<file path="config.mk">
export PLATFORM = asap7
export DESIGN_NAME = nes_reader
export DESIGN_NICKNAME = d
export VERILOG_FILES = /design/src/rtl/nes_pkg.sv /design/src/rtl/nes_poll_timer.sv /design/src/rtl/nes_reader.sv
export SDC_FILE = /design/constraint.sdc
export NUM_CORES = 1
export LEC_CHECK = 0
export BUFFER_PORTS_ARGS = -buffer_cell BUFx2_ASAP7_75t_R
export CORE_MARGIN = 1.2
export CORE_UTILIZATION = 51
export CORNER = TC
export DETAILED_ROUTE_END_ITERATION = 7
export GPL_ROUTABILITY_DRIVEN = 0
export GPL_TIMING_DRIVEN = 0
export HOLD_SLACK_MARGIN = 8.0
export PLACE_DENSITY = 0.71
export SYNTH_ARGS = -nofsm -noshare
export SYNTH_HDL_FRONTEND = slang
export SYNTH_HIERARCHICAL = 1
export SYNTH_MINIMUM_KEEP_SIZE = 0
export SYNTH_SLANG_ARGS = --single-unit
</file>
<file path="constraint.sdc">
# times in ps, capacitances in fF
create_clock -name clk -period 750 [get_ports clk]
set_clock_uncertainty 20 [all_clocks]
set_input_delay 112.5 -clock clk [delete_from_list [all_inputs] [get_ports clk]]
set_output_delay 112.5 -clock clk [all_outputs]
set_load 5 [all_outputs]
</file>
<file path="src/rtl/nes_pkg.sv">
// nes_pkg: shared types and default timing for the NES controller reader.
// Button order matches the order the controller shifts its bits out.
package nes_pkg;

  localparam int BTN_A      = 7;
  localparam int BTN_B      = 6;
  localparam int BTN_SELECT = 5;
  localparam int BTN_START  = 4;
  localparam int BTN_UP     = 3;
  localparam int BTN_DOWN   = 2;
  localparam int BTN_LEFT   = 1;
  localparam int BTN_RIGHT  = 0;

  localparam int DEF_LATCH_CYCLES = 152;
  localparam int DEF_HALF_CYCLES  = 152;
  localparam int DEF_POLL_CYCLES  = 419583;

  typedef enum logic [2:0] {
    IDLE,
    LATCH,
    LOW,
    HIGH,
    DONE
  } nes_state_e;

endpackage

</file>
<file path="src/rtl/nes_poll_timer.sv">
// nes_poll_timer: free-running modulo-POLL_CYCLES counter.
// wrap is high on the last count, one cycle per period.
module nes_poll_timer #(
  parameter int POLL_CYCLES = 419583
) (
  input  logic clk,
  input  logic reset,
  output logic wrap
);

  localparam int CW = (POLL_CYCLES > 1) ? $clog2(POLL_CYCLES) : 1;

  logic [CW-1:0] count;

  assign wrap = (count == CW'(POLL_CYCLES - 1));

  always_ff @(posedge clk) begin
    if (reset) begin
      count <= '0;
    end else if (wrap) begin
      count <= '0;
    end else begin
      count <= count + CW'(1);
    end
  end

endmodule

</file>
<file path="src/rtl/nes_reader.sv">
// nes_reader: polls an NES controller once per period and publishes
// the held button word plus one-cycle new-press strobes.
module nes_reader
  import nes_pkg::*;
#(
  parameter int LATCH_CYCLES = DEF_LATCH_CYCLES,
  parameter int HALF_CYCLES  = DEF_HALF_CYCLES,
  parameter int POLL_CYCLES  = DEF_POLL_CYCLES
) (
  input  logic       clk,
  input  logic       reset,
  input  logic       nes_data,
  output logic       nes_latch,
  output logic       nes_pulse,
  output logic [7:0] buttons,
  output logic [7:0] pressed,
  output logic       frame_valid
);

  localparam int MAXC = (LATCH_CYCLES > HALF_CYCLES) ?
                        LATCH_CYCLES : HALF_CYCLES;
  localparam int TW   = (MAXC > 1) ? $clog2(MAXC) : 1;

  localparam logic [TW-1:0] LATCH_LOAD = TW'(LATCH_CYCLES - 1);
  localparam logic [TW-1:0] HALF_LOAD  = TW'(HALF_CYCLES - 1);

  nes_state_e    state;
  logic [TW-1:0] timer;
  logic [2:0]    idx;
  logic [7:0]    shift;
  logic [1:0]    sync_q;
  logic          start;
  logic          data_bit;

  nes_poll_timer #(
    .POLL_CYCLES(POLL_CYCLES)
  ) u_poll (
    .clk  (clk),
    .reset(reset),
    .wrap (start)
  );

  // Line idles high when released or unplugged, so invert to active-high.
  assign data_bit = ~sync_q[1];

  always_ff @(posedge clk) begin
    if (reset) begin
      sync_q <= 2'b11;
    end else begin
      sync_q <= {sync_q[0], nes_data};
    end
  end

  always_ff @(posedge clk) begin
    if (reset) begin
      state       <= IDLE;
      timer       <= '0;
      idx         <= '0;
      shift       <= '0;
      nes_latch   <= 1'b0;
      nes_pulse   <= 1'b0;
      buttons     <= '0;
      pressed     <= '0;
      frame_valid <= 1'b0;
    end else begin
      pressed     <= '0;
      frame_valid <= 1'b0;
      unique case (state)
        IDLE: begin
          if (start) begin
            state     <= LATCH;
            nes_latch <= 1'b1;
            timer     <= LATCH_LOAD;
          end
        end
        LATCH: begin
          if (timer == '0) begin
            state     <= LOW;
            nes_latch <= 1'b0;
            idx       <= '0;
            timer     <= HALF_LOAD;
          end else begin
            timer <= timer - TW'(1);
          end
        end
        LOW: begin
          if (timer == '0) begin
            shift[3'd7 - idx] <= data_bit;
            if (idx == 3'd7) begin
              state <= DONE;
            end else begin
              state     <= HIGH;
              nes_pulse <= 1'b1;
              timer     <= HALF_LOAD;
            end
          end else begin
            timer <= timer - TW'(1);
          end
        end
        HIGH: begin
          if (timer == '0) begin
            state     <= LOW;
            nes_pulse <= 1'b0;
            idx       <= idx + 3'd1;
            timer     <= HALF_LOAD;
          end else begin
            timer <= timer - TW'(1);
          end
        end
        DONE: begin
          buttons     <= shift;
          pressed     <= shift & ~buttons;
          frame_valid <= 1'b1;
          state       <= IDLE;
        end
        default: begin
          state <= IDLE;
        end
      endcase
    end
  end

endmodule

</file>
<file path="asap7_excerpts/config.mk">
# From asap7/config.mk (excerpt)
# A value set with ?= is a default, which the design's own settings replace.
export DONT_USE_CELLS          = *x1p*_ASAP7* *xp*_ASAP7*
export DONT_USE_CELLS          += SDF* ICG*
export IO_PLACER_H             ?= M4
export IO_PLACER_V             ?= M5
export PLACE_DENSITY ?= 0.60
export MIN_ROUTING_LAYER       ?= M2
export MIN_CLK_ROUTING_LAYER   ?= M4
export MAX_ROUTING_LAYER       ?= M7
</file>
<file path="asap7_excerpts/tech.lef">
# From asap7/lef/asap7_tech_1x_201209.lef (excerpt)
LAYER M1
  TYPE ROUTING ;
  DIRECTION VERTICAL ;
  PITCH 0.036 ;
  WIDTH 0.018 ;
END M1
LAYER M2
  TYPE ROUTING ;
  DIRECTION HORIZONTAL ;
  WIDTH 0.018 ;
  PITCH 0.045 0.036 ;
END M2
LAYER M3
  TYPE ROUTING ;
  DIRECTION VERTICAL ;
  PITCH 0.036 ;
  WIDTH 0.018 ;
END M3
LAYER M4
  TYPE ROUTING ;
  DIRECTION HORIZONTAL ;
  PITCH 0.048 ;
  WIDTH 0.024 ;
END M4
LAYER M5
  TYPE ROUTING ;
  DIRECTION VERTICAL ;
  PITCH 0.048 ;
  WIDTH 0.024 ;
END M5
LAYER M6
  TYPE ROUTING ;
  DIRECTION HORIZONTAL ;
  PITCH 0.064 ;
  WIDTH 0.032 ;
END M6
LAYER M7
  TYPE ROUTING ;
  DIRECTION VERTICAL ;
  PITCH 0.064 ;
  WIDTH 0.032 ;
  TYPE ROUTING ;
  DIRECTION VERTICAL ;
END M7
# From asap7/lef/asap7sc7p5t_28_R_1x_220121a.lef (excerpt)
SITE asap7sc7p5t
  CLASS CORE ;
  SIZE 0.054 BY 0.270 ;
END asap7sc7p5t
</file>
<file path="asap7_excerpts/setRC.tcl">
# From asap7/setRC.tcl (excerpt)
# kohm/um and fF/um, for estimates until the routed wires are extracted.
set_layer_rc -layer M2 -resistance 4.62311E-02 -capacitance 1.84542E-01
set_layer_rc -layer M3 -resistance 3.63251E-02 -capacitance 1.53955E-01
set_layer_rc -layer M4 -resistance 2.03083E-02 -capacitance 1.89434E-01
set_layer_rc -layer M5 -resistance 1.93005E-02 -capacitance 1.71593E-01
set_layer_rc -layer M6 -resistance 1.18619E-02 -capacitance 1.76146E-01
set_layer_rc -layer M7 -resistance 1.25311E-02 -capacitance 1.47030E-01
set_wire_rc -signal -resistance 3.23151E-02 -capacitance 1.73323E-01
set_wire_rc -clock -resistance 5.13971E-02 -capacitance 1.44549E-01
</file>
<file path="asap7_excerpts/cells.lib">
/* Parts of the Liberty data used for synthesis and timing (excerpt, values as in the source). It
   holds, for a selection of cell families, the type with the most instances after synthesis of the
   first run. Some cells of the worst setup path after synthesis of the first run are included.
   Delay tables are given for some arcs of that path. Where several tables fit an arc's edges, the
   slowest sets its delay; tables that set no delay on this path are left out. Further tables are
   examples, with their first few index points only. Units and nominal conditions, the same in each
   file, are given once. Other cells, attributes and tables are omitted. */
/* asap7/lib/NLDM/asap7sc7p5t_INVBUF_RVT_TT_nldm_220122.lib.gz */
library (asap7sc7p5t_INVBUF_RVT_TT_nldm_211120) {
  delay_model : table_lookup;
  capacitive_load_unit (1,ff);
  leakage_power_unit : "1pW";
  time_unit : "1ps";
  voltage_unit : "1V";
  nom_temperature : 25;
  nom_voltage : 0.7;
  operating_conditions (PVT_0P7V_25C) {
    process : 1;
    temperature : 25;
    voltage : 0.7;
  }
  power_lut_template (power_template_7x7_x1) {
    variable_1 : input_transition_time;
    variable_2 : total_output_net_capacitance;
  }
  cell (INVx1_ASAP7_75t_R) {
    area : 0.04374;
    leakage_power () {
      value : 51.1588;
    }
    pin (Y) {
      direction : output;
      function : "!A";
      internal_power () {
        related_pin : "A";
        rise_power (power_template_7x7_x1) {
          index_1 ("5, 10, 20");
          index_2 ("0.72, 1.44, 2.88");
          values ( \
            "0.121576, 0.124757, 0.126906", \
            "0.116237, 0.119238, 0.120157", \
            "0.114365, 0.116262, 0.120033" \
          );
        }
      }
    }
    pin (A) {
      direction : input;
      capacitance : 0.619928;
    }
  }
}
/* asap7/lib/NLDM/asap7sc7p5t_OA_RVT_TT_nldm_211120.lib.gz */
library (asap7sc7p5t_OA_RVT_TT_nldm_211120) {
  lu_table_template (delay_template_7x7_x1) {
    variable_1 : input_net_transition;
    variable_2 : total_output_net_capacitance;
  }
  cell (OA211x2_ASAP7_75t_R) {
    area : 0.11664;
    pin (Y) {
      direction : output;
      function : "(A1 * B * C) + (A2 * B * C)";
      timing () {
        related_pin : "B";
        timing_sense : positive_unate;
        timing_type : combinational;
        when : "(A1 * A2 * C)";
        cell_fall (delay_template_7x7_x1) {
          index_1 ("5, 10, 20, 40, 80, 160, 320");
          index_2 ("1.44, 2.88, 5.76, 11.52, 23.04, 46.08, 92.16");
          values ( \
            "35.09, 39.0991, 45.5272, 56.2338, 75.6081, 113.393, 188.486", \
            "36.8354, 40.8781, 47.2683, 57.9714, 77.4708, 115.231, 190.341", \
            "40.1358, 44.159, 50.5925, 61.3056, 80.8182, 118.601, 193.693", \
            "47.7278, 51.6978, 58.1822, 68.9126, 88.4301, 126.244, 201.343", \
            "61.6576, 65.7377, 72.195, 82.9658, 102.491, 140.269, 215.308", \
            "82.877, 87.5061, 94.5731, 105.796, 125.486, 163.275, 238.28", \
            "113.474, 118.779, 126.622, 138.773, 158.961, 196.839, 271.905" \
          );
        }
      }
    }
    pin (A1) {
      direction : input;
      capacitance : 0.488092;
    }
    pin (A2) {
      direction : input;
      capacitance : 0.516908;
    }
    pin (B) {
      direction : input;
      capacitance : 0.393812;
    }
    pin (C) {
      direction : input;
      capacitance : 0.404454;
    }
  }
}
/* asap7/lib/NLDM/asap7sc7p5t_SEQ_RVT_TT_nldm_220123.lib */
library (asap7sc7p5t_SEQ_RVT_TT_nldm_220123) {
  lu_table_template (delay_template_7x7) {
    variable_1 : input_net_transition;
    variable_2 : total_output_net_capacitance;
  }
  power_lut_template (passive_power_template_7x1) {
    variable_1 : input_transition_time;
  }
  cell (DFFHQNx1_ASAP7_75t_R) {
    area : 0.2916;
    leakage_power () {
      value : 229.737;
    }
    pin (QN) {
      direction : output;
      function : "IQN";
      timing () {
        related_pin : "CLK";
        timing_sense : non_unate;
        timing_type : rising_edge;
        cell_fall (delay_template_7x7) {
          index_1 ("5, 10, 20, 40, 80, 160, 320");
          index_2 ("0.72, 1.44, 2.88, 5.76, 11.52, 23.04, 46.08");
          values ( \
            "45.3965, 50.6291, 58.9449, 71.3712, 92.0028, 130.155, 205.035", \
            "47.1353, 52.3665, 60.6831, 73.1098, 93.7363, 131.906, 206.78", \
            "50.4067, 55.6394, 63.9543, 76.3841, 97.0178, 135.181, 210.049", \
            "56.0443, 61.2689, 69.5821, 82.014, 102.663, 140.816, 215.688", \
            "63.7522, 69.0054, 77.3232, 89.7627, 110.403, 148.556, 223.446", \
            "74.2208, 79.4393, 87.7537, 100.194, 120.85, 159.017, 233.905", \
            "88.24, 93.4425, 101.744, 114.199, 134.848, 173.039, 247.907" \
          );
        }
      }
    }
    pin (CLK) {
      direction : input;
      capacitance : 0.474736;
      internal_power () {
        when : "(!D * !QN)";
        fall_power (passive_power_template_7x1) {
          index_1 ("5, 10, 20");
          values ( \
            "0.573837, 0.570405, 0.564506" \
          );
        }
      }
    }
    pin (D) {
      direction : input;
      capacitance : 0.558822;
    }
    ff (IQN,IQNN) {
      clocked_on : "CLK";
      next_state : "!D";
    }
  }
}
/* asap7/lib/NLDM/asap7sc7p5t_SIMPLE_RVT_TT_nldm_211120.lib.gz */
library (asap7sc7p5t_SIMPLE_RVT_TT_nldm_211120) {
  lu_table_template (delay_template_7x7_x1) {
    variable_1 : input_net_transition;
    variable_2 : total_output_net_capacitance;
  }
  cell (AND3x1_ASAP7_75t_R) {
    area : 0.08748;
    leakage_power () {
      value : 100.76;
    }
    pin (Y) {
      direction : output;
      function : "(A * B * C)";
    }
    pin (A) {
      direction : input;
      capacitance : 0.589755;
    }
    pin (B) {
      direction : input;
      capacitance : 0.553015;
    }
    pin (C) {
      direction : input;
      capacitance : 0.55229;
    }
  }
  cell (OR3x1_ASAP7_75t_R) {
    area : 0.08748;
    leakage_power () {
      value : 98.7865;
    }
    pin (Y) {
      direction : output;
      function : "(A) + (B) + (C)";
    }
    pin (A) {
      direction : input;
      capacitance : 0.591509;
    }
    pin (B) {
      direction : input;
      capacitance : 0.553062;
    }
    pin (C) {
      direction : input;
      capacitance : 0.553348;
    }
  }
  cell (OR4x1_ASAP7_75t_R) {
    area : 0.10206;
    pin (Y) {
      direction : output;
      function : "(A) + (B) + (C) + (D)";
      timing () {
        related_pin : "D";
        timing_sense : positive_unate;
        timing_type : combinational;
        cell_fall (delay_template_7x7_x1) {
          index_1 ("5, 10, 20, 40, 80, 160, 320");
          index_2 ("0.72, 1.44, 2.88, 5.76, 11.52, 23.04, 46.08");
          values ( \
            "36.674, 40.7448, 47.3437, 58.3922, 78.1093, 115.792, 190.54", \
            "37.6846, 41.7428, 48.3407, 59.393, 79.099, 116.809, 191.546", \
            "39.549, 43.6281, 50.2253, 61.2706, 80.98, 118.685, 193.412", \
            "42.9612, 47.0284, 53.5922, 64.6341, 84.3385, 122.039, 196.768", \
            "47.8582, 52.0525, 58.8766, 70.0989, 89.9795, 127.712, 202.461", \
            "54.7942, 59.236, 66.3184, 77.8726, 98.0583, 136.125, 210.858", \
            "65.7483, 70.5089, 78.165, 90.1969, 110.737, 148.931, 224.166" \
          );
        }
      }
    }
    pin (A) {
      direction : input;
      capacitance : 0.596175;
    }
    pin (B) {
      direction : input;
      capacitance : 0.551855;
    }
    pin (C) {
      direction : input;
      capacitance : 0.547777;
    }
    pin (D) {
      direction : input;
      capacitance : 0.567232;
    }
  }
}
</file>
# == Word level (Yosys, flattened, before mapping) ==
# Cells that the tools add are included.
# word_totals
register_bits,62
input_bits,3
elab_cells,73
output_inout_bits,19
# classes
n_eq_ne,13
bitwise,4
add_sub_neg,4
n_mux,23
reduce_logical,16
order_cmp,2
# ops
operator,count
$mux 8,4
$pmux 8 s3,1
$add 19x1->19 const B,1
$eq 19x19->1 const B,1
$mux 3,6
$reduce_and 3->1,4
$ne 2x2->1 const B,5
$pmux 3 s3,1
$and 8x8->8,1
$bwmux 8,1
$logic_not 8->1,1
$not 8->8,1
$sub 8x1->8 const B,1
$eq 3x2->1 const B,2
$eq 3x3->1 const B,2
$mux 1,6
$pmux 3 s2,1
$reduce_bool 2->1,3
$reduce_or 2->1,3
$lt 3x4->1 const B,1
$pmux 1 s2,2
$reduce_and 4->1,1
$add 3x1->3 const B,1
$demux 1 s3,1
10 further kinds,11

# == Longest topological paths before layout ==
# Gate-level depths: netlist of the first run.
# logic_depth
depth_word,6
mapped_depth,11
mapped_depth_nobuf,8

# == Cells and area by module ==
# Netlist of the first run, hierarchy kept.
# modules_own_cells
mod,cells_per_inst,n_inst,area_per_inst_um2,seq_area_each_um2
nes_reader,226,1,29.524,12.539
nes_poll_timer,102,1,14.230,5.540

# == Least setup slack after synthesis of the first run ==
# Ideal clock, no wire load.
# synth_path
path_kind,flip-flop to flip-flop
from,register u_poll.count[4]
to,register timer[4]
setup_ps,6.8
stages_incl_launch_ff,11
path_buffers,2
required_ps,723.2
path_slack_ps,334.4
synth_period_minus_slack_ps,415.6
arrival_time_ps,388.8
cell_sequence,DFFHQNx1 > OR4x1 > OR3x1 > OR5x1 > BUFx3 > INVx1 > OAI21x1 > AO21x1 > BUFx3 > OR4x1 > OA211x2
# synth_via
elab_chain_cells,3
# synth_lines
item,line,text
from (decl),nes_poll_timer.sv:13,logic [CW-1:0] count;
from (signal assigned),nes_poll_timer.sv:23,count <= count + CW'(1);
$eq 19x19->1,nes_poll_timer.sv:15,assign wrap = (count == CW'(POLL_CYCLES - 1));
via start,nes_reader.sv:32,logic start;
$ne 2x2->1 (no line),n/a,
$reduce_and 3->1 (no line),n/a,
to (signal assigned),nes_reader.sv:83,timer <= timer - TW'(1);
to (signal assigned),nes_reader.sv:97,timer <= timer - TW'(1);
to (signal assigned),nes_reader.sv:107,timer <= timer - TW'(1);
to (decl),nes_reader.sv:28,logic [TW-1:0] timer;
# The timed path passes the listed nets, and every way through them passes these cells.
# A chain may end at the register's enable or synchronous reset.

# == Worst setup path after layout of the first run ==
# Same ends and word-level chain as after synthesis.

# == Use of the excerpt's cells after synthesis of the first run ==
# synth_cell_usage
cell,count,total_area_um2
DFFHQNx1,62,18.079
INVx1,49,2.143
AND3x1,24,2.100
OR3x1,24,2.100
OA211x2,21,2.449
OR4x1,12,1.225
other types (29),136,15.659
total,328,43.755

# == Slew, load and delay along the worst setup path after synthesis of the first run ==
# Ideal clock, no wire load.
# synth_path_start
path_kind,flip-flop to flip-flop
launch_clock_arrival_ps,0.0
# synth_path_arcs
cell,pins,edges,input_slew_ps,load_cap_fF,arc_delay_ps
DFFHQNx1,CLK->QN,rise->fall,0.0,3.79,61.1
OR4x1,A->Y,fall->fall,40.7,2.75,50.8
OR3x1,C->Y,fall->fall,28.1,0.47,31.4
OR5x1,C->Y,fall->fall,10.8,1.83,50.8
BUFx3,A->Y,fall->fall,24.3,5.49,29.0
INVx1,A->Y,fall->rise,17.1,3.64,23.0
OAI21x1,A1->Y,rise->fall,35.0,3.08,21.0
AO21x1,B->Y,fall->fall,30.0,0.63,26.4
BUFx3,A->Y,fall->fall,9.7,5.10,23.4
OR4x1,D->Y,fall->fall,16.1,0.39,36.9
OA211x2,B->Y,fall->fall,11.8,0.56,35.0
# synth_path_end
arrival_time_ps,388.8
required_ps,723.2
path_slack_ps,334.4

==> results of run 1 <==
## final cells by class
cell class | instances | share of cell area (%)
multi-input cells | 200 | 44.53
flip-flops and latches | 62 | 36.59
inverters | 49 | 4.338
clock buffers | 14 | 4.161
well taps | 66 | 3.895
repair buffers | 21 | 3.098
plain buffers | 17 | 3.098
clock inverters | 2 | 0.2951
## cells in the final DEF (no fill, tap or decap), types with 5 or more instances in the layout
| cell type | instances |
|---|---|
| AND2x2 | 11 |
| AND3x1 | 24 |
| AND4x1 | 9 |
| AND4x2 | 9 |
| AO21x1 | 7 |
| AOI211x1 | 7 |
| BUFx2 | 39 |
| BUFx3 | 5 |
| DFFHQNx1 | 62 |
| INVx1 | 49 |
| NAND2x1 | 20 |
| NOR2x1 | 8 |
| OA211x2 | 21 |
| OA21x2 | 10 |
| OAI21x1 | 7 |
| OR3x1 | 24 |
| OR4x1 | 12 |
## cells in the mapped netlist, types with 2 or more instances
master	number	area, um2
DFFHQNx1	62	18.08
INVx1	49	2.143
AND3x1	24	2.100
OR3x1	24	2.100
OA211x2	21	2.449
NAND2x1	20	1.750
OR4x1	12	1.225
AND2x2	11	0.9623
OA21x2	10	1.021
AND4x1	9	0.9185
AND4x2	9	1.050
BUFx2	9	0.6561
NOR2x1	8	0.6998
AO21x1	7	0.6124
AOI211x1	7	1.225
OAI21x1	7	0.8165
BUFx3	5	0.4374
XOR2x2	4	0.6415
AO31x2	3	0.6998
AOI21x1	3	0.3499
BUFx6f	3	0.4374
XNOR2x2	3	0.4811
AND5x2	2	0.5832
NOR3x1	2	0.3208
OA31x2	2	0.4374
OR2x2	2	0.1750
OR5x1	2	0.2333
## per-layer routing
layer / vias to the layer above / track usage, % / wire (um)
M3: 145 / 12.71 / 343
M5: 0 / 2.428 / 16
M4: 21 / 1.912 / 63
M7: - / 0 / 0
M6: 0 / 0 / 0
M1: 1216 / - / -
M2: 1593 / 16.72 / 316
## per-stage QoR
step	hold slack, ps	setup WS, ps	std cells	cell area (um2)
floorplan	25.68	334.4	328	43.75
global placement	25.92	312.5	415	47.21
detailed placement	26.02	312.1	415	47.21
CTS	24.96	306.5	431	49.41
global route	26.21	289.8	431	49.41
finish	24.80	305.0	431	49.41
## state kept, by name, indices dropped and copies added, names as in the netlist
register      cells
buttons           8
frame_valid       1
idx               3
nes_latch         1
nes_pulse         1
pressed           8
shift             8
state             3
sync_q            2
timer             8
u_poll/count     19
## power by group through the flow
stage          registers, mW  logic [mW]  clock network (mW)
6_report               0.101      0.0182              0.0901
5_1_grt                0.101      0.0190              0.0938
4_1_cts                0.101      0.0181              0.0907
3_5_place_dp           0.105      0.0180                   0
3_3_place_gp           0.105      0.0180                   0
2_1_floorplan          0.105      0.0159                   0
## cell families after synthesis
logic type	synth area share [%]
simple gates	28.92
flops	41.32
compound gates	18.79
xor+xnor	2.566
buf+inv	8.397
## worst max-delay path by stage
stage / end / slack, ps / cells past startpoint
finish: timer[4]$_SDFFE_PP0P_ / 305 / 10
floorplan: timer[4]$_SDFFE_PP0P_ / 334 / 10
global placement: timer[4]$_SDFFE_PP0P_ / 312 / 10
detailed placement: timer[4]$_SDFFE_PP0P_ / 312 / 10
global route: timer[4]$_SDFFE_PP0P_ / 290 / 10
CTS: timer[4]$_SDFFE_PP0P_ / 307 / 10
==> impl_results.md, run 1 <==
* TritonCTS Sinks at 62
* Syn avg cell area at 0.1334 um2
* Combinational fraction of design power at 8.7%
* Initial core utilization at 53.49%
* Max_cap viols at 0
* Leak at 47.67 nW
* Clock power share at 43.1%
* Register Area at 18.08 um2
* Data arrival, critical path at 486 ps
* Final-layout fill cell count at 449
* Status: finished, final reports clean
* Sw frac at 23.63%
* NetSw at 0.04942 mW
* Via count at 2,975
* RSZ-0062 raised after global routing: no
* Share of post-route cells with drive strength above 1 at 33.70%
* Horiz. Die Dim at 11.66 um
* Mapped cell area at 43.76 um2
* CTS resizes at 0
* Avg Vias per Cell at 6.903
* Yosys reg bits at 62
* Crit. End Element: flop
* Top_reg_cell synth: DFFHQNx1
* Worst path required time at 791 ps
* Multi-input logic area at 22.00 um2
* Num CTS Buffers at 9
* Post-synthesis sequential area ratio at 41.32%
* Tot Pwr at 0.2091 mW
* Chip Height at 11.66 um
* Critical path peak fanout at 10
* CTS H-tree depth at 3
* Worst-Margin Slew at 89.37 ps
* Pins Over Slew Limit at 0
* Final Util at 60.41%
* Slew headroom at 72.07%
* Ant. Diodes at 0
* Sequential share of power at 48.2%
* CTS root buf: BUFx2
* DR iter-0 viols at 87
* Clock Pin Slew Worst Setup and Hold Paths at 34 ps
* Worst-skew pair later-pin latency at 63 ps
* Maximum vdd drop at 1.587 mV
* R2R depth at 10
* WS Path Type: reg2reg
* Hold Crit Class: reg2reg
* ANT nets after route at 0
* Setup crit start kind: flop
* Layout area overhead at 12.93%
* Slowest CP cell: DFFHQNx1
* I/O Pins at 22
* Ys async rst share at 0%
* Power Internal at 0.1596 mW
* CTS tree: done
* Max Clk Rate at 2247 MHz
* Tmin final at 445.0 ps
* DR WL/cell at 1.715 um
* Syn nets at 331
* Nets@finish at 363
* Post-DP HPWL at 531.9 um
* Final Setup Violations at 0
* WL final at 739 um
* Core Area at 81.79 um2
* Die ar. at 136.0 um2
* RR Endpoint: timer[4]$_SDFFE_PP0P_
* Top delay family on crit path: simple AND/OR/NAND/NOR gates
* Worst R2R Start: u_poll/count[4]$_SDFF_PP0_
* Crit path launch: u_poll/count[4]$_SDFF_PP0_
* Fin. Hold Viols at 0
* Clk buf depth at 2
* Hold_buf cts at 0
* PwrDens at 4232 nW/um2
* Port Buf Inserts at 21
* Crit path largest cell delay at 74 ps
* Min-Delay Endpoint: sync_q[1]$_SDFF_PP1_
* Final period utilization at 59.34%
* R2R Setup Slk at 305 ps
* Hold depth at 1
* GRT Overall Usage at 6.901%
* Worst path bufs/invs at 3
* Unique masters post-synth at 35
* Post-route setup TNS at 0 ps
* Rows at 33
* DRT Pass-1 Iters at 4
* DRC viols at 0
* Gate Count Post-Synth at 328
* Synth warnings at 33
* Post-CTS Setup Inserts at 0
* GRT overflow at 0
* First-pass GRT wire length at 1.232 mm
* Hold path start: sync_q[0]$_SDFF_PP1_
* Crit path cell chain: OR4x1, OR3x1, OR5x1, BUFx3, INVx1, OAI21x1, AO21x1, BUFx3, OR4x1, OA211x2
* Vias in the first global route at 2,720
* Largest net degree at the start of global routing at 12
Note: power is estimated with default switching activity, not from simulation.
==> run 2: changes to the inputs <==
==> constraint.sdc (replaced) <==
# times in ps, capacitances in fF
create_clock -name clk -period 440 [get_ports clk]
set_clock_uncertainty 20 [all_clocks]
set_input_delay 66 -clock clk [delete_from_list [all_inputs] [get_ports clk]]
set_output_delay 66 -clock clk [all_outputs]
set_load 5 [all_outputs]
==> impl_results.md, run 2 (synthesized netlist as in run 1, its figures left out) <==
* Nets@finish at 368
* Power Internal at 0.2723 mW
* Max_cap viols at 0
* CTS tree: done
* Worst-skew pair later-pin latency at 63 ps
* DR WL/cell at 1.711 um
* ANT nets after route at 0
* Clock Pin Slew Worst Setup and Hold Paths at 34 ps
* Port Buf Inserts at 21
* First-pass GRT wire length at 1.240 mm
* WL final at 746 um
* Tmin final at 426.5 ps
* Hold Crit Class: in2reg
* Sw frac at 23.64%
* Ant. Diodes at 0
* Post-route setup TNS at 0 ps
* Crit path largest cell delay at 65 ps
* Layout area overhead at 13.89%
* Data arrival, critical path at 467 ps
* NetSw at 0.08431 mW
* TritonCTS Sinks at 62
* CTS root buf: BUFx2
* CTS H-tree depth at 3
* Critical path peak fanout at 10
* Crit path cell chain: OR4x1, OR3x1, OR5x1, BUFx3, INVx2, OAI21x1, AO21x1, BUFx3, OR4x1, OA211x2
* Rows at 33
* Sequential share of power at 48.1%
* Leak at 48.48 nW
* M2 wire length at 321 um
* Vias in the first global route at 2,727
* Die ar. at 136.0 um2
* Clock power share at 43.1%
* Final period utilization at 96.93%
* PwrDens at 7157 nW/um2
* Num CTS Buffers at 9
* DRC viols at 0
* Chip Height at 11.66 um
* Slew headroom at 71.93%
* Core Area at 81.79 um2
* Horiz. Die Dim at 11.66 um
* Clk buf depth at 2
* Worst-Margin Slew at 89.83 ps
* I/O Pins at 22
* Worst path required time at 481 ps
* Setup crit start kind: flop
* Post-DP HPWL at 531.9 um
* DRT Pass-1 Iters at 4
* Slowest CP cell: DFFHQNx1
* Biggest register: u_poll/count
* Largest register FFs at 19
* Via count at 2,989
* Maximum vdd drop at 2.704 mV
* GRT Overall Usage at 6.937%
* Initial core utilization at 53.49%
* Fin. Hold Viols at 0
* Non-filler cells in the finished layout at 436
* Avg Vias per Cell at 6.856
* Status: finished, final reports clean
* Placed cell count at 415
* Combinational fraction of design power at 8.8%
* Share of post-route cells with drive strength above 1 at 34.86%
* M3 WL at 353 um
* R2R Setup Slk at 14 ps
* M4 WL at 55 um
* RSZ-0062 raised after global routing: no
* Largest net degree at the start of global routing at 12
* Max Clk Rate at 2345 MHz
* DR iter-0 viols at 98
* Pins Over Slew Limit at 0
* Final Setup Violations at 0
* Most frequent cells in the layout: DFFHQNx1 (62), INVx1 (48), BUFx2 (41)
* Tot Pwr at 0.3567 mW
* WS Path Type: reg2reg
* GRT overflow at 0
* Crit. End Element: flop
* Commonest non-fill, non-tap cell in the layout: DFFHQNx1
* Final-layout fill cell count at 448
[run 2: cell count changes in the layout (fill, tap and decap cells not counted), sizes merged]
cell,change
BUF,+5
[run 2: per-stage QoR]
step	area [um2]	setup slack, ps	utilization, %	hold WS, ps
after floorplan	43.75	24.43	-	25.68
after global placement	47.21	2.490	57.72	25.92
after detailed placement	47.21	2.062	57.72	26.02
after CTS	49.64	0.8875	60.70	16.49
after global routing	49.83	2.116	60.93	11.78
final	49.83	13.50	60.93	18.06
[run 2: power by group through the flow]
| stage | registers, mW | clock network [mW] | logic (mW) |
|---|---|---|---|
| finish | 0.172 | 0.154 | 0.0313 |
| global route | 0.172 | 0.160 | 0.0327 |
| CTS | 0.172 | 0.155 | 0.0311 |
| detailed placement | 0.179 | 0 | 0.0307 |
| global placement | 0.179 | 0 | 0.0307 |
| floorplan | 0.179 | 0 | 0.0271 |
[run 2: metal layers]
| layer | share of wire (%) | up-vias | GRT usage (%) |
|---|---|---|---|
| M1 | - | 1226 | - |
| M2 | 43 | 1612 | 16.83 |
| M3 | 47 | 130 | 12.78 |
| M4 | 7.4 | 21 | 1.912 |
| M5 | 2.1 | 0 | 2.428 |
| M6 | 0 | 0 | 0 |
| M7 | 0 | - | 0 |
[run 2: worst max-delay path, delay by kind of cell (launching register included)]
kind                   cells  cell delay [ps]
buffers and inverters      3               75
AO/OA/AOI/OAI              3               83
AND/OR/NAND/NOR            4              177
flip-flops                 1               65
[run 2: path summary, 6_finish.rpt]
| path | from | to | cells after the start |
|---|---|---|---|
| setup / recovery | u_poll/count[6]$_SDFF_PP0_ | timer[4]$_SDFFE_PP0P_ | 10 |
| hold reg to reg | sync_q[0]$_SDFF_PP1_ | sync_q[1]$_SDFF_PP1_ | 1 |
| setup reg to reg | u_poll/count[6]$_SDFF_PP0_ | timer[4]$_SDFFE_PP0P_ | 10 |
| hold / removal | nes_data | sync_q[0]$_SDFF_PP1_ | 3 |
[run 2: what timing repair did]
action	in CTS	in global routing
endpoints found under the hold margin	2	0
gates cloned	0	0
endpoints found under the setup margin	1	2
gates resized for setup	0	1
hold buffers	2	0
setup buffers	1	2
[run 2: area by class of cell]
cell class	count	area [um2]	area share, %
clock buffers	14	2.056	4.125
flip-flops and latches	62	18.08	36.28
multi-input cells	200	22.00	44.15
clock inverters	2	0.1458	0.2926
well taps	66	1.925	3.862
repair buffers	26	1.939	3.891
plain buffers	17	1.531	3.072
inverters	49	2.158	4.330
==> run 3: changes to the inputs <==
--- a/config.mk
+++ b/config.mk
@@ -6,7 +6,7 @@
 export NUM_CORES = 1
 export LEC_CHECK = 0
 export BUFFER_PORTS_ARGS = -buffer_cell BUFx2_ASAP7_75t_R
-export CORE_MARGIN = 1.2
+export CORE_MARGIN = 3
 export CORE_UTILIZATION = 51
 export CORNER = TC
 export DETAILED_ROUTE_END_ITERATION = 7
==> impl_results.md, run 3 (synthesized netlist as in run 1, its figures left out) <==
* Power Internal at 0.2319 mW
* Slew headroom at 70.60%
* WP depth at 10
* Initial core utilization at 53.18%
* Final-layout fill cell count at 469
* CTS tree: done
* Die ar. at 232.9 um2
* Max_cap viols at 0
* Core Area at 82.27 um2
* Maximum vdd drop at 1.739 mV
* PwrDens at 6378 nW/um2
* Data arrival, critical path at 463 ps
* TritonCTS Sinks at 62
* Tmin final at 423.5 ps
* Worst R2R Start: u_poll/count[7]$_SDFF_PP0_
* GRT overflow at 0
* Final Setup Violations at 0
* Non-filler cells in the finished layout at 437
* Nets@finish at 369
* Pins Over Slew Limit at 0
* DRT Pass-1 Iters at 3
* Largest register FFs at 19
* Worst path bufs/invs at 3
* Hold depth at 3
* R2R depth at 10
* NetSw at 0.08183 mW
* GRT Overall Usage at 4.288%
* Clock Pin Slew Worst Setup and Hold Paths at 32 ps
* Worst setup path end: timer[4]$_SDFFE_PP0P_
* Via count at 2,997
* WL final at 806 um
* Clk buf depth at 2
* Vias in the first global route at 2,769
* Post-DP HPWL at 585.2 um
* M3 usage at 7.858%
* Layout area overhead at 12.43%
* I/O Pins at 22
* Final period utilization at 96.24%
* Crit path launch: u_poll/count[7]$_SDFF_PP0_
* Crit path cell chain: OR4x1, OR3x1, OR5x1, BUFx3, INVx2, OAI21x1, AO21x1, BUFx3, OR4x1, OA211x2
* Biggest register: u_poll/count
* Num CTS Buffers at 9
* Largest net degree at the start of global routing at 11
* Leak at 47.39 nW
* First-pass GRT wire length at 1.313 mm
* Sw frac at 26.08%
* Setup crit start kind: flop
* Max Clk Rate at 2361 MHz
* Crit path largest cell delay at 62 ps
* GR peak layer: M2
* RR Endpoint: timer[4]$_SDFFE_PP0P_
* Ant. Diodes at 0
* Avg Vias per Cell at 6.858
* Worst-Margin Slew at 94.10 ps
* Sequential share of power at 54.7%
* Tot Pwr at 0.3138 mW
* Post-route setup TNS at 0 ps
* DRC viols at 0
* DR WL/cell at 1.844 um
* Chip Height at 15.26 um
* ANT nets after route at 0
* Combinational fraction of design power at 10.0%
* Crit. End Element: flop
* R2R Setup Slk at 17 ps
* Critical path peak fanout at 10
* Share of post-route cells with drive strength above 1 at 35.04%
* Port Buf Inserts at 21
* CTS H-tree depth at 3
* Top delay family on crit path: simple AND/OR/NAND/NOR gates
* M2 Usage GRT at 10.22%
* Most frequent cells in the layout: DFFHQNx1 (62), INVx1 (48), BUFx2 (43)
* Horiz. Die Dim at 15.26 um
* WS Path Type: reg2reg
* Hold Crit Class: in2reg
* Slowest CP cell: DFFHQNx1
* Worst path required time at 479 ps
* Worst-skew pair later-pin latency at 64 ps
* Placed cell count at 415
* Status: finished, final reports clean
* M4 usage at 1.669%
* Clock power share at 35.2%
* Commonest non-fill, non-tap cell in the layout: DFFHQNx1
* CTS root buf: BUFx2
* RSZ-0062 raised after global routing: no
* Fin. Hold Viols at 0
* Rows at 33
* DR iter-0 viols at 29
[run 3: cell types whose count changed in the layout (fill, tap and decap cells not counted)]
cell / before / now
BUFx24: 2 / 0
BUFx2: 41 / 43
BUFx3: 8 / 9
[run 3: how the worst min path moves through the flow]
stage          slack, ps                 start                     to
6_report              18              nes_data   sync_q[0]$_SDFF_PP1_
5_1_grt               11              nes_data   sync_q[0]$_SDFF_PP1_
4_1_cts                8                 reset  state[0]$_SDFFE_PP0P_
3_5_place_dp          26  sync_q[0]$_SDFF_PP1_   sync_q[1]$_SDFF_PP1_
3_3_place_gp          26  sync_q[0]$_SDFF_PP1_   sync_q[1]$_SDFF_PP1_
2_1_floorplan         26  sync_q[0]$_SDFF_PP1_   sync_q[1]$_SDFF_PP1_
[run 3: power groups by stage]
stage | Sequential [mW] | Combinational [mW] | Clock (mW)
after global routing | 0.172 | 0.0329 | 0.117
after CTS | 0.172 | 0.0312 | 0.111
after detailed placement | 0.179 | 0.0310 | 0
after global placement | 0.179 | 0.0307 | 0
after floorplan | 0.179 | 0.0271 | 0
final | 0.172 | 0.0314 | 0.111
[run 3: per-layer routing]
metal  share of wire (%)  routed length (um)
M7                     0                   0
M6                     0                   0
M5                   2.0                  16
M4                   8.2                  66
M3                    45                 363
M2                    45                 359
[run 3: timing repair]
item,CTS,global route
gates cloned,0,0
hold buffers,1,1
setup buffers,2,2
resized for setup,0,1
setup endpoints to repair,1,1
hold endpoints to repair,1,1
[run 3: final cells by class]
cell class / instances / area [um2] / share of cell area [%]
Buffer: 17 / 1.531 / 3.112
Clock buffer: 14 / 1.327 / 2.697
Clock inverter: 2 / 0.1458 / 0.2964
Inverter: 49 / 2.158 / 4.386
Multi-Input combinational cell: 200 / 22.00 / 44.72
Sequential cell: 62 / 18.08 / 36.75
Tap cell: 66 / 1.925 / 3.912
Timing Repair Buffer: 27 / 2.027 / 4.120
[run 3: through the flow]
step	area (um2)	hold WS, ps	worst slack [ps]	util (%)
after floorplan	43.75	25.68	24.43	-
after global placement	47.21	25.73	1.646	57.38
after detailed placement	47.21	26.49	0.1638	57.38
after CTS	48.93	8.337	1.753	59.47
after global routing	49.19	11.15	5.160	59.79
final	49.19	17.51	16.53	59.79
[run 3: worst min-delay path: stages]
cell   delay, ps
BUFx2         15
BUFx2         17
OR2x2         21
